$ cat src/rtl/sr_latch_bank_if.sv
// sr_latch_bank_if: request and status signals of one latch bank; the master drives requests, the bank (slave) drives status.
interface sr_latch_bank_if #(
    parameter int WIDTH = 8,
    parameter int CNT_W = 8
);
    logic [WIDTH-1:0] set_in;
    logic [WIDTH-1:0] clr_in;
    logic             clear_all;
    logic [WIDTH-1:0] q;
    logic [WIDTH-1:0] q_rise;
    logic             any_set;
    logic [CNT_W-1:0] event_cnt;
    modport master (output set_in, clr_in, clear_all, input q, q_rise, any_set, event_cnt);
    modport slave  (input set_in, clr_in, clear_all, output q, q_rise, any_set, event_cnt);
endinterface

$ cat src/rtl/sr_latch_bank.sv
// sr_latch_bank: multi-channel clocked set/reset latch bank with synchronisers and rise pulses.
// Saturating rise-event counter compiled in only when SR_LATCH_BANK_EVENT_CNT_EN is defined.
module sr_latch_bank #(
    parameter int WIDTH       = 8,
    parameter int SYNC_STAGES = 2,
    parameter int MODE        = 0,
    parameter int CNT_W       = 8
) (
    input logic           clk,
    input logic           reset,
    sr_latch_bank_if.slave bus
);
    logic [WIDTH-1:0] s, r, conf_v, q_d, q_q, rise_d, rise_q;
    logic             any_q;
    if (SYNC_STAGES == 0) begin : g_bypass
        assign s = bus.set_in;
        assign r = bus.clr_in;
    end else begin : g_sync
        logic [WIDTH-1:0] s_q [SYNC_STAGES];
        logic [WIDTH-1:0] r_q [SYNC_STAGES];
        always_ff @(posedge clk or posedge reset) begin
            if (reset) begin
                for (int i = 0; i < SYNC_STAGES; i++) begin
                    s_q[i] <= '0;
                    r_q[i] <= '0;
                end
            end else begin
                s_q[0] <= bus.set_in;
                r_q[0] <= bus.clr_in;
                for (int i = 1; i < SYNC_STAGES; i++) begin
                    s_q[i] <= s_q[i-1];
                    r_q[i] <= r_q[i-1];
                end
            end
        end
        assign s = s_q[SYNC_STAGES-1];
        assign r = r_q[SYNC_STAGES-1];
    end
    // Value taken by a channel whose set and clear are both active.
    assign conf_v = (MODE == 0) ? '0 : (MODE == 1) ? '1 : (MODE == 2) ? q_q : ~q_q;
    assign q_d    = bus.clear_all ? '0 : (s & ~r) | (~s & ~r & q_q) | (s & r & conf_v);
    assign rise_d = q_d & ~q_q;
    always_ff @(posedge clk or posedge reset) begin
        if (reset) begin
            q_q    <= '0;
            rise_q <= '0;
            any_q  <= 1'b0;
        end else begin
            q_q    <= q_d;
            rise_q <= rise_d;
            any_q  <= |q_d;
        end
    end
    assign bus.q       = q_q;
    assign bus.q_rise  = rise_q;
    assign bus.any_set = any_q;
`ifdef SR_LATCH_BANK_EVENT_CNT_EN
    localparam logic [CNT_W+5:0] CNT_MAX = {6'd0, {CNT_W{1'b1}}};
    logic [CNT_W+5:0] pop, sum;
    logic [CNT_W-1:0] cnt_d, cnt_q;
    always_comb begin
        pop = '0;
        for (int i = 0; i < WIDTH; i++) pop = pop + (CNT_W+6)'(rise_d[i]);
        sum   = {6'd0, cnt_q} + pop;
        cnt_d = bus.clear_all ? '0 : (sum > CNT_MAX) ? CNT_MAX[CNT_W-1:0] : sum[CNT_W-1:0];
    end
    always_ff @(posedge clk or posedge reset) begin
        if (reset) cnt_q <= '0;
        else       cnt_q <= cnt_d;
    end
    assign bus.event_cnt = cnt_q;
`else
    assign bus.event_cnt = '0;
`endif
endmodule
$ cat src/flat_wrapper.sv
// flat-port wrapper written by rule: the top's interface ports become plain ports
module sr_latch_bank_flat 
#(
    parameter int WIDTH       = 8,
    parameter int SYNC_STAGES = 2,
    parameter int MODE        = 0,
    parameter int CNT_W       = 8
)
  (clk, reset, bus_set_in, bus_clr_in, bus_clear_all, bus_q, bus_q_rise, bus_any_set, bus_event_cnt);
  sr_latch_bank_if #(.WIDTH(WIDTH), .CNT_W(CNT_W)) bus_i ();
  input logic clk;
  input logic reset;
  input wire logic [$bits(bus_i.set_in)-1:0] bus_set_in;
  input wire logic [$bits(bus_i.clr_in)-1:0] bus_clr_in;
  input wire logic [$bits(bus_i.clear_all)-1:0] bus_clear_all;
  output wire logic [$bits(bus_i.q)-1:0] bus_q;
  output wire logic [$bits(bus_i.q_rise)-1:0] bus_q_rise;
  output wire logic [$bits(bus_i.any_set)-1:0] bus_any_set;
  output wire logic [$bits(bus_i.event_cnt)-1:0] bus_event_cnt;
  assign bus_i.set_in = bus_set_in;
  assign bus_i.clr_in = bus_clr_in;
  assign bus_i.clear_all = bus_clear_all;
  assign bus_q = bus_i.q;
  assign bus_q_rise = bus_i.q_rise;
  assign bus_any_set = bus_i.any_set;
  assign bus_event_cnt = bus_i.event_cnt;
  sr_latch_bank #(.WIDTH(WIDTH), .SYNC_STAGES(SYNC_STAGES), .MODE(MODE), .CNT_W(CNT_W)) u_core (.clk(clk), .reset(reset), .bus(bus_i));
endmodule
$ cat config.mk
export PLATFORM = ihp-sg13g2
export DESIGN_NAME = sr_latch_bank_flat
export DESIGN_NICKNAME = d
export VERILOG_FILES = /design/src/rtl/sr_latch_bank_if.sv /design/src/rtl/sr_latch_bank.sv /design/src/flat_wrapper.sv
export SDC_FILE = /design/constraint.sdc
export NUM_CORES = 1
export LEC_CHECK = 0
export BUFFER_PORTS_ARGS = -buffer_cell sg13g2_buf_1
export CORE_AREA = 17 17 94 97
export DETAILED_ROUTE_END_ITERATION = 8
export DIE_AREA = 0 0 111 114
export PLACE_DENSITY = 0.77
export SLEW_MARGIN = 5
export SYNTH_ARGS = -nofsm -noshare
export SYNTH_HDL_FRONTEND = slang
export SYNTH_SLANG_ARGS = --single-unit
$ cat constraint.sdc
create_clock -name clk -period 1.6 [get_ports clk]
set_input_delay 0.24 -clock clk [delete_from_list [all_inputs] [get_ports clk]]
set_output_delay 0.24 -clock clk [all_outputs]
set_load 0.02 [all_outputs]
# Yosys cells after proc, flatten, opt, wreduce, memory -nomap -nowiden

Cells that the tools add are included.

Mux-type cells: 1
Reductions and logical operators: 1
Bitwise operators: 8

Operator list:

| kind               | number |
|---|---|
| 8-bit bitwise AND  | 4 |
| 8-bit inverter     | 3 |
| 8-bit 2-to-1 mux   | 1 |
| 8-bit OR           | 1 |
| 8-bit OR reduction | 1 |

Output and inout port bits: 25
Logic and storage cells: 17
Bits in registers: 49

# Depth between registers and ports, before layout

Gate-level depths: netlist of run 1.

Depth in word-level cells: 6
Gate-level depth with buffers: 3
Gate-level depth less buffers: 3

# Least setup slack after synthesis of run 1

OpenSTA, ideal clock, no wires.

Path type: register to register
From: register u_core.q_q[6] (netlist: u_core.bus.q[6])
To: register u_core.any_q (netlist: u_core.bus.any_set)
Arrival: 0.518 ns
Path slack: 0.949 ns
Cell stages (with the launch flop): 4
Period minus slack after synthesis: 0.651 ns
Cell sequence: dfrbpq_1 > or2_1 > a22oi_1 > nand4_1

Cells in the longest elaborated chain, start to end: 4

RTL lines:

| element                | RTL line            | RTL |
|---|---|---|
| start, declared        | sr_latch_bank.sv:13 | `logic [WIDTH-1:0] s, r, conf_v, q_d, q_q, rise_d, rise_q;` |
| start signal, assigned | sr_latch_bank.sv:49 | `q_q <= q_d;` |
| 8-bit bitwise AND      | sr_latch_bank.sv:41 | `assign q_d = bus.clear_all ? '0 : (s & ~r) \| (~s & ~r & q_q) \| (s & r & conf_v);` |
| 8-bit OR               | sr_latch_bank.sv:41 |  |
| 8-bit 2-to-1 mux       | sr_latch_bank.sv:41 |  |
| 8-bit OR reduction     | sr_latch_bank.sv:51 | `any_q <= \|q_d;` |
| end signal, assigned   | sr_latch_bank.sv:51 |  |
| end, declared          | sr_latch_bank.sv:14 | `logic any_q;` |

No other way between the ends.

# Worst setup path after layout of run 1

From: register u_core.q_q[7] (netlist: u_core.bus.q[7])
To: output bus_q[7]

RTL lines:

| element       | RTL line           | RTL |
|---|---|---|
| end, declared | flat_wrapper.sv:16 | `output wire logic [$bits(bus_i.q)-1:0] bus_q;` |

No word-level cell between the ends.

==> impl_metrics.env, run 1 <==
export IMPL_ant_nets=0
export IMPL_dpl_cell_count=137
export IMPL_crit_fanout=3
export IMPL_finalSetupTns_ns=0
export IMPL_row_count=20
export IMPL_worst_pin_slew_ns=0.242
export IMPL_ir_drop_mv=6.82
export IMPL_vias=753
export IMPL_n_antenna_cell=0
export IMPL_dp_hpwl_um=2710
export IMPL_clk_path_buf_depth=2
export IMPL_finalCritPeriodShare=0.497
export IMPL_max_freq_ghz=1.26
export IMPL_r2r_slack_ns=0.94
export IMPL_holdPathStages=1
export IMPL_timing_final_hold_violations=0
export IMPL_holdBufCountCts=0
export IMPL_drive_gt1_frac=0.118
export IMPL_yosysWarningCount=1
export IMPL_gp_congestion=0.524
export IMPL_cts_root_buf="buf_4"
export IMPL_ys_ff_latch=49
export IMPL_r2r_end="u_core.bus.any_set"
export IMPL_drv_slew=0
export IMPL_path_cells="buf_1"
export IMPL_n_fill_cell=310
export IMPL_final_nets=167
export IMPL_min_period_ns=0.795
export IMPL_synth_area_sq_um=2830
export IMPL_max_stage_delay_ns=0.20
export IMPL_relSlewSlack=0.903
export IMPL_hold_path_class="in2reg"
export IMPL_cts_sinks=49
export IMPL_stdcell_area_sq_um=3300
export IMPL_grt_pass1_wl_um=5210
export IMPL_drt_wirelength_per_cell_um=21.7
export IMPL_drv_fanout=0
export IMPL_die_h_um=114
export IMPL_setup_viol=0
export IMPL_arrival_ns=0.55
export IMPL_initial_core_util=0.491
export IMPL_ys_seq_area_frac=0.848
export IMPL_cts_setup_buffers=0
export IMPL_cp_required_ns=1.36
export IMPL_grt_overflow_total=0
export IMPL_crit_path_top_delay_cell="dfrbpq_1"
export IMPL_route_detailed_drc=0
export IMPL_min_from="bus_clr_in[7]"
export IMPL_port_buffers=35
export IMPL_synthTopCellsByArea="dfrbpq_1, nor2_2, and2_1"
export IMPL_start_kind="register"
export IMPL_grt_usage=0.0402
export IMPL_grt_antenna_before_repair=0
export IMPL_whs_endpoint="u_core.g_sync.r_q[15]"
export IMPL_clk_pin_slew_ns=0.05
export IMPL_crit_cells=1
export IMPL_synthDistinctLibCells=10
export IMPL_power_uw=2250
export IMPL_crit_family="flip-flops"
export IMPL_clk_latency_ns=0.22
export IMPL_numCtsBuffers=9
export IMPL_rsz0062_at_grt="false"
export IMPL_grt_max_degree=9
export IMPL_synth_cells=96
export IMPL_coreArea_sq_um=5770
export IMPL_pwr_density_cell_nw_per_um2=682
export IMPL_final_cells=153
export IMPL_yosysTopAreaCell="dfrbpq_1"
export IMPL_cp_end_kind="primary output"
export IMPL_drv_cap=0
export IMPL_dieArea_sq_um=12700
export IMPL_areaGrowthSynthToFinish_pct=16.5
export IMPL_htreeDepth=3
export IMPL_final_common_cell="dfrbpq_1"
export IMPL_drtIter0Drc=28
export IMPL_ctsResizeCount=0
export IMPL_crit_buf_inv=1
export IMPL_nWellTaps=0
export IMPL_final_cell_mix="dfrbpq_1, buf_1, buf_4"
export IMPL_first_pass_iters=4
export IMPL_ios=44
export IMPL_outcome="finished clean"
export IMPL_placed_cell_area_sq_um=3130
export IMPL_worst_hold_slack_ns=0.0965
export IMPL_grt_pass1_vias=836
export IMPL_crit_path_start="u_core.bus.q[7]"
export IMPL_die_w_um=111
export IMPL_synth_top_area_frac=0.848
export IMPL_via_per_inst=4.92
export IMPL_r2r_start="u_core.bus.q[4]"
export IMPL_cts_tree="built"
export IMPL_worstSetupPathType="reg2out"
export IMPL_skew_ns=0.00401
export IMPL_leakagePower_uw=0.171
export IMPL_syn_avg_cell_area_sq_um=29.5
export IMPL_totalWireLength_um=3320
export IMPL_r2r_cells=3
[worst reg2reg max path, delay by kind of cell (launching register included)]
family	cells	stage delay, ns
DFF	1	0.19
and+or+nand+nor	2	0.22
AOI/OAI and AO/OA	1	0.11
[cell families (layout without fill, tap and decap cells)]
| logic type | after synthesis | in the layout | share of synthesized area |
|---|---|---|---|
| flops | 49 | 49 | 0.848 |
| simple gates | 33 | 33 | 0.112 |
| buf+inv | 9 | 59 | 0.0224 |
| compound gates | 4 | 4 | 0.0153 |
| other cells | 1 | 8 | 0.00256 |
[final cells by class]
class                   count  area [sq um]  share of cell area
clock inverters             7          38.1              0.0116
flip-flops and latches     49          2400               0.728
clock buffers               9           131              0.0396
inverters                   1          5.44             0.00165
repair buffers             42           307              0.0930
tie cells                   8          58.1              0.0176
multi-input cells          37           359               0.109
[stage by stage]
step	setup WS (ns)	utilization
6_report	0.805	0.572
5_1_grt	0.749	0.572
4_1_cts	0.786	0.572
3_5_place_dp	0.648	0.542
3_3_place_gp	0.689	0.542
2_1_floorplan	0.295	-
[synth_stat cells]
cell type  instances
a22oi_1            4
and2_1             8
nand4_1            1
tielo              1
dfrbpq_1          49
or2_1              8
inv_1              1
buf_1              8
nor2_2             8
nor2b_1            8
[worst max path at each step]
stage	to	slack [ns]
after floorplan	u_core.bus.any_set	0.30
final	bus_q[7]	0.81
after global routing	bus_q[0]	0.75
after global placement	u_core.bus.q_rise[5]	0.69
after detailed placement	u_core.bus.q[2]	0.65
after CTS	bus_q[1]	0.79
[sequential cells by signal, indices dropped and copies added (netlist names)]
name                flops
u_core.bus.any_set      1
u_core.r                8
u_core.g_sync.r_q       8
u_core.bus.q_rise       8
u_core.s                8
u_core.g_sync.s_q       8
u_core.bus.q            8
[layer usage]
layer   routed length, um  share of wire  GRT usage
Metal3               1300           0.39     0.0563
Metal4                  3        0.00090          0
Metal5                  0              0          0
Metal2               2020           0.61      0.113
[power breakdown]
| group | switching [uW] | internal, uW |
|---|---|---|
| Combinational | 55.2 | 31.0 |
| Sequential | 11.3 | 1690 |
| Clock | 245 | 220 |
| Total | 312 | 1940 |
(Power assumes the default switching activity.)
==> run 2: changes to the inputs <==
==> constraint.sdc (replaced) <==
create_clock -name clk -period 0.8 [get_ports clk]
set_input_delay 0.12 -clock clk [delete_from_list [all_inputs] [get_ports clk]]
set_output_delay 0.12 -clock clk [all_outputs]
set_load 0.02 [all_outputs]
==> run 2 against run 1 <==
Flip-flop and latch count is the same. Count of clock-buffer cells in the layout is the same. Cell count grew 11%. Sequential power grew 100%. Critical path depth is the same. Die area is the same. Register-to-register slack lost 0.80 ns. Combinational power grew to 2.9 times the previous value. Power grew 100%. Final area grew 11%. Critical endpoint is now bus_q[6].
==> impl_metrics.env, run 2 (synthesis gave the netlist of run 1 again) <==
export IMPL_outcome="finished clean"
export IMPL_drtIter0Drc=27
export IMPL_final_cell_mix="dfrbpq_1, buf_1, dlygate4sd3_1"
export IMPL_grt_antenna_before_repair=0
export IMPL_die_h_um=114
export IMPL_relSlewSlack=0.922
export IMPL_port_buffers=35
export IMPL_pre_cts_ws_ns=0.110
export IMPL_r2r_cells=3
export IMPL_ir_drop_mv=6.15
export IMPL_skew_ns=0.00319
export IMPL_cts_setup_buffers=0
export IMPL_numCtsBuffers=9
export IMPL_start_kind="register"
export IMPL_drv_fanout=0
export IMPL_crit_path_top_delay_cell="dfrbpq_1"
export IMPL_final_common_cell="dfrbpq_1"
export IMPL_worst_hold_slack_ns=0.185
export IMPL_worst_pin_slew_ns=0.196
export IMPL_first_pass_iters=4
export IMPL_nWellTaps=0
export IMPL_totalWireLength_um=3590
export IMPL_holdBufCountCts=16
export IMPL_grt_pass1_vias=933
export IMPL_hold_path_class="in2async"
export IMPL_areaGrowthSynthToFinish_pct=29.5
export IMPL_cts_sinks=49
export IMPL_arrival_ns=0.56
export IMPL_row_count=20
export IMPL_pwr_density_cell_nw_per_um2=1250
export IMPL_route_detailed_drc=0
export IMPL_grt_pass1_wl_um=5960
export IMPL_leakagePower_uw=0.159
export IMPL_r2r_start="u_core.bus.q[4]"
export IMPL_drt_wirelength_per_cell_um=21.1
export IMPL_path_cells="buf_1"
export IMPL_max_freq_ghz=1.48
export IMPL_coreArea_sq_um=5770
export IMPL_via_per_inst=4.82
export IMPL_drv_cap=0
export IMPL_n_antenna_cell=0
export IMPL_htreeDepth=3
export IMPL_final_nets=184
export IMPL_dieArea_sq_um=12700
export IMPL_r2r_end="u_core.bus.any_set"
export IMPL_dp_hpwl_um=2710
export IMPL_ant_nets=0
export IMPL_clk_path_buf_depth=2
export IMPL_grt_usage=0.0455
export IMPL_min_period_ns=0.675
export IMPL_gp_congestion=0.524
export IMPL_cp_end_kind="primary output"
export IMPL_ctsResizeCount=0
export IMPL_drive_gt1_frac=0.141
export IMPL_max_stage_delay_ns=0.20
export IMPL_timing_final_hold_violations=0
export IMPL_drv_slew=0
export IMPL_setup_viol=0
export IMPL_grt_max_degree=9
export IMPL_grt_overflow_total=0
export IMPL_die_w_um=111
export IMPL_cts_root_buf="buf_4"
export IMPL_cts_tree="built"
export IMPL_worstSetupPathType="reg2out"
export IMPL_cp_required_ns=0.68
export IMPL_initial_core_util=0.491
export IMPL_r2r_slack_ns=0.14
export IMPL_fin_ws_ns=0.125
export IMPL_vias=819
export IMPL_clk_latency_ns=0.22
export IMPL_crit_buf_inv=1
export IMPL_clk_pin_slew_ns=0.04
export IMPL_rsz0062_at_grt="false"
export IMPL_crit_fanout=3
export IMPL_ios=44
export IMPL_finalCritPeriodShare=0.844
export IMPL_finalSetupTns_ns=0
export IMPL_crit_family="flip-flops"
[run 2: worst register-to-register path, delay by kind of cell, from the launching register on]
| family | cells | stage delay, ns |
|---|---|---|
| flops | 1 | 0.19 |
| compound gates | 1 | 0.10 |
| simple gates | 2 | 0.23 |
[run 2: cell type report]
type	instances	area, sq um
Tie cell	8	58.1
Clock buffer	9	131
Multi-Input combinational cell	37	359
Inverter	1	7.26
Timing Repair Buffer	59	671
Clock inverter	7	38.1
Fill cell	270	2100
Sequential cell	49	2400
[run 2: metal layers]
metal / part of all wire / wire length (um) / vias to the layer above / GRT usage
Metal4: 0.011 / 38 / 0 / 0
Metal1: - / - / 474 / -
Metal5: 0 / 0 / - / 0
Metal2: 0.63 / 2250 / 341 / 0.132
Metal3: 0.36 / 1300 / 4 / 0.0603
[run 2: worst max path at each step]
stage                    start              endpoint  slack [ns]  cells past startpoint
6_report       u_core.bus.q[6]              bus_q[6]        0.12                      1
5_1_grt        u_core.bus.q[1]              bus_q[1]        0.06                      1
4_1_cts        u_core.bus.q[6]              bus_q[6]        0.10                      1
3_5_place_dp             reset       u_core.bus.q[6]        0.11                      3
3_3_place_gp             reset  u_core.bus.q_rise[5]        0.14                      3
2_1_floorplan            reset    u_core.bus.any_set        0.05                      1
[run 2: where the power goes]
group,switching [uW],internal [uW]
sequential,22.7,3370
clock,480,440
combinational,121,128
[run 2: per-stage QoR]
step                       util  total power [uW]  area, sq um  instances
after floorplan               -              3540         2880        103
after global placement    0.561              3630         3240        138
after detailed placement  0.561              3640         3240        138
after CTS                 0.635              4600         3670        170
after global routing      0.635              4710         3670        170
final                     0.635              4570         3670        170
==> run 3: changes to the inputs <==
--- a/config.mk
+++ b/config.mk
@@ -5,11 +5,12 @@
 export SDC_FILE = /design/constraint.sdc
 export NUM_CORES = 1
 export LEC_CHECK = 0
+export ABC_AREA = 1
 export BUFFER_PORTS_ARGS = -buffer_cell sg13g2_buf_1
 export CORE_AREA = 17 17 94 97
 export DETAILED_ROUTE_END_ITERATION = 8
 export DIE_AREA = 0 0 111 114
-export PLACE_DENSITY = 0.77
+export PLACE_DENSITY = 0.78
 export SLEW_MARGIN = 5
 export SYNTH_ARGS = -nofsm -noshare
 export SYNTH_HDL_FRONTEND = slang
==> run 3 against run 2 <==
Clock power increased by 0.7%. Combinational power fell by 5%. Synthesized area rose by 2.0%. Setup slack worse by 0.0016 ns. Synthesized cell count rose by 25%. Clock skew is 0.0018 ns higher. Critical path type unchanged.
==> impl_metrics.env, run 3 <==
export IMPL_arrival_ns=0.56
export IMPL_placed_cell_area_sq_um=3260
export IMPL_die_w_um=111
export IMPL_metal2_length_um=2140
export IMPL_ir_drop_mv=13.2
export IMPL_grt_pass1_wl_um=5850
export IMPL_cts_tree="built"
export IMPL_wl_metal3_um=1430
export IMPL_ys_seq_area_frac=0.832
export IMPL_ctsResizeCount=0
export IMPL_drv_fanout=0
export IMPL_yosysTopAreaCell="dfrbpq_1"
export IMPL_drv_slew=0
export IMPL_synthTopCellsByCount="dfrbpq_1, inv_1, nand2_1"
export IMPL_dp_hpwl_um=2690
export IMPL_nWellTaps=0
export IMPL_cts_sinks=49
export IMPL_ant_nets=0
export IMPL_clk_latency_ns=0.22
export IMPL_start_kind="register"
export IMPL_route_detailed_drc=0
export IMPL_pwr_density_cell_nw_per_um2=1230
export IMPL_drive_gt1_frac=0.0928
export IMPL_synth_cells=120
export IMPL_skew_ns=0.00495
export IMPL_crit_buf_inv=1
export IMPL_grt_usage=0.0446
export IMPL_n_fill_cell=260
export IMPL_hold_path_class="in2async"
export IMPL_drv_cap=0
export IMPL_drt_wirelength_per_cell_um=18.6
export IMPL_synth_compound_area_share=0.00943
export IMPL_drtIter0Drc=23
export IMPL_worstSetupPathType="reg2out"
export IMPL_synthFlopType="dfrbpq_1"
export IMPL_synth_comb_area_leader="simple AND/OR/NAND/NOR gates"
export IMPL_n_antenna_cell=0
export IMPL_syn_avg_cell_area_sq_um=24.1
export IMPL_yosysMostFrequentCell="dfrbpq_1"
export IMPL_cts_root_buf="buf_4"
export IMPL_vias=881
export IMPL_synthXorXnorAreaFrac=0
export IMPL_ys_ff_latch=49
export IMPL_final_cell_mix="dfrbpq_1, buf_1, inv_1"
export IMPL_grt_overflow_total=0
export IMPL_min_period_ns=0.677
export IMPL_path_cells="buf_1"
export IMPL_worst_pin_slew_ns=0.209
export IMPL_cp_required_ns=0.68
export IMPL_wl_metal4_um=47
export IMPL_yosys_area_share_simple=0.0855
export IMPL_final_nets=208
export IMPL_crit_fanout=3
export IMPL_worst_hold_slack_ns=0.159
export IMPL_htreeDepth=3
export IMPL_outcome="finished clean"
export IMPL_coreArea_sq_um=5770
export IMPL_gp_congestion=0.513
export IMPL_leakagePower_uw=0.157
export IMPL_port_buffers=35
export IMPL_grt_antenna_before_repair=0
export IMPL_synthDistinctLibCells=9
export IMPL_via_per_inst=4.54
export IMPL_finalCritPeriodShare=0.846
export IMPL_first_pass_iters=4
export IMPL_synthTopCellsByArea="dfrbpq_1, nand2_1, inv_1"
export IMPL_grt_max_degree=9
export IMPL_finalSetupTns_ns=0
export IMPL_die_h_um=114
export IMPL_cts_setup_buffers=0
export IMPL_crit_family="flip-flops"
export IMPL_synth_area_sq_um=2890
export IMPL_yosysWarningCount=1
export IMPL_max_freq_ghz=1.48
export IMPL_initial_core_util=0.500
export IMPL_relSlewSlack=0.917
export IMPL_rsz0062_at_grt="false"
export IMPL_setup_viol=0
export IMPL_areaGrowthSynthToFinish_pct=27.8
export IMPL_dieArea_sq_um=12700
export IMPL_row_count=20
export IMPL_clk_path_buf_depth=2
export IMPL_muxShareOfSynthArea=0
export IMPL_crit_path_top_delay_cell="dfrbpq_1"
export IMPL_synth_top_area_frac=0.832
export IMPL_clk_pin_slew_ns=0.05
export IMPL_cp_end_kind="primary output"
export IMPL_grt_pass1_vias=933
export IMPL_stdcell_area_sq_um=3690
export IMPL_ios=44
export IMPL_timing_final_hold_violations=0
export IMPL_totalWireLength_um=3610
export IMPL_max_stage_delay_ns=0.20
export IMPL_holdBufCountCts=16
export IMPL_numCtsBuffers=9
export IMPL_final_common_cell="dfrbpq_1"
[run 3: cell type report]
class                      count  area, sq um  area share
timing repair buffer          59          640       0.174
multi-input combinational     36          274      0.0742
sequential                    49         2400       0.650
clock inverter                 7         38.1      0.0103
tie                            8         58.1      0.0157
inverter                      26          149      0.0403
clock buffer                   9          131      0.0354
[run 3: per-stage QoR]
stage	instances	worst slack [ns]	utilization	power (uW)
after floorplan	127	0.0533	-	3540
after global placement	162	0.131	0.565	3610
after detailed placement	162	0.115	0.565	3620
after CTS	194	0.102	0.640	4590
after global routing	194	0.0642	0.640	4710
final	194	0.123	0.640	4550
[run 3: logic make-up after synthesis]
| kind of cell | after synthesis |
|---|---|
| buf+inv | 34 |
| compound gates | 3 |
| flops | 49 |
| other cells | 1 |
| simple gates | 33 |
[run 3: report_power, final]
part / total [uW] / internal, uW / switching, uW
clock: 926 / 440 / 486
combinational: 235 / 110 / 124
sequential: 3390 / 3370 / 19.4
total: 4550 / 3920 / 629
[run 3: final timing paths]
path | from | end | slack (ns) | cells past startpoint
setup / recovery | u_core.bus.q[4] | bus_q[4] | 0.12 | 1
hold / removal | reset | u_core.g_sync.r_q[13] | 0.16 | 2
setup reg to reg | u_core.bus.q[6] | u_core.bus.any_set | 0.16 | 6
hold reg to reg | u_core.g_sync.r_q[11] | u_core.r[3] | 0.19 | 0
max in group asynchronous | reset | u_core.s[6] | 0.36 | 3
min in group clk | u_core.g_sync.r_q[11] | u_core.r[3] | 0.19 | 0
[run 3: routing by layer]
| metal | share of wire | global-route usage | vias up |
|---|---|---|---|
| Metal2 | 0.59 | 0.127 | 355 |
| Metal4 | 0.013 | 0 | 0 |
| Metal3 | 0.39 | 0.0608 | 13 |
| Metal5 | 0 | 0 | - |
| Metal1 | - | - | 513 |
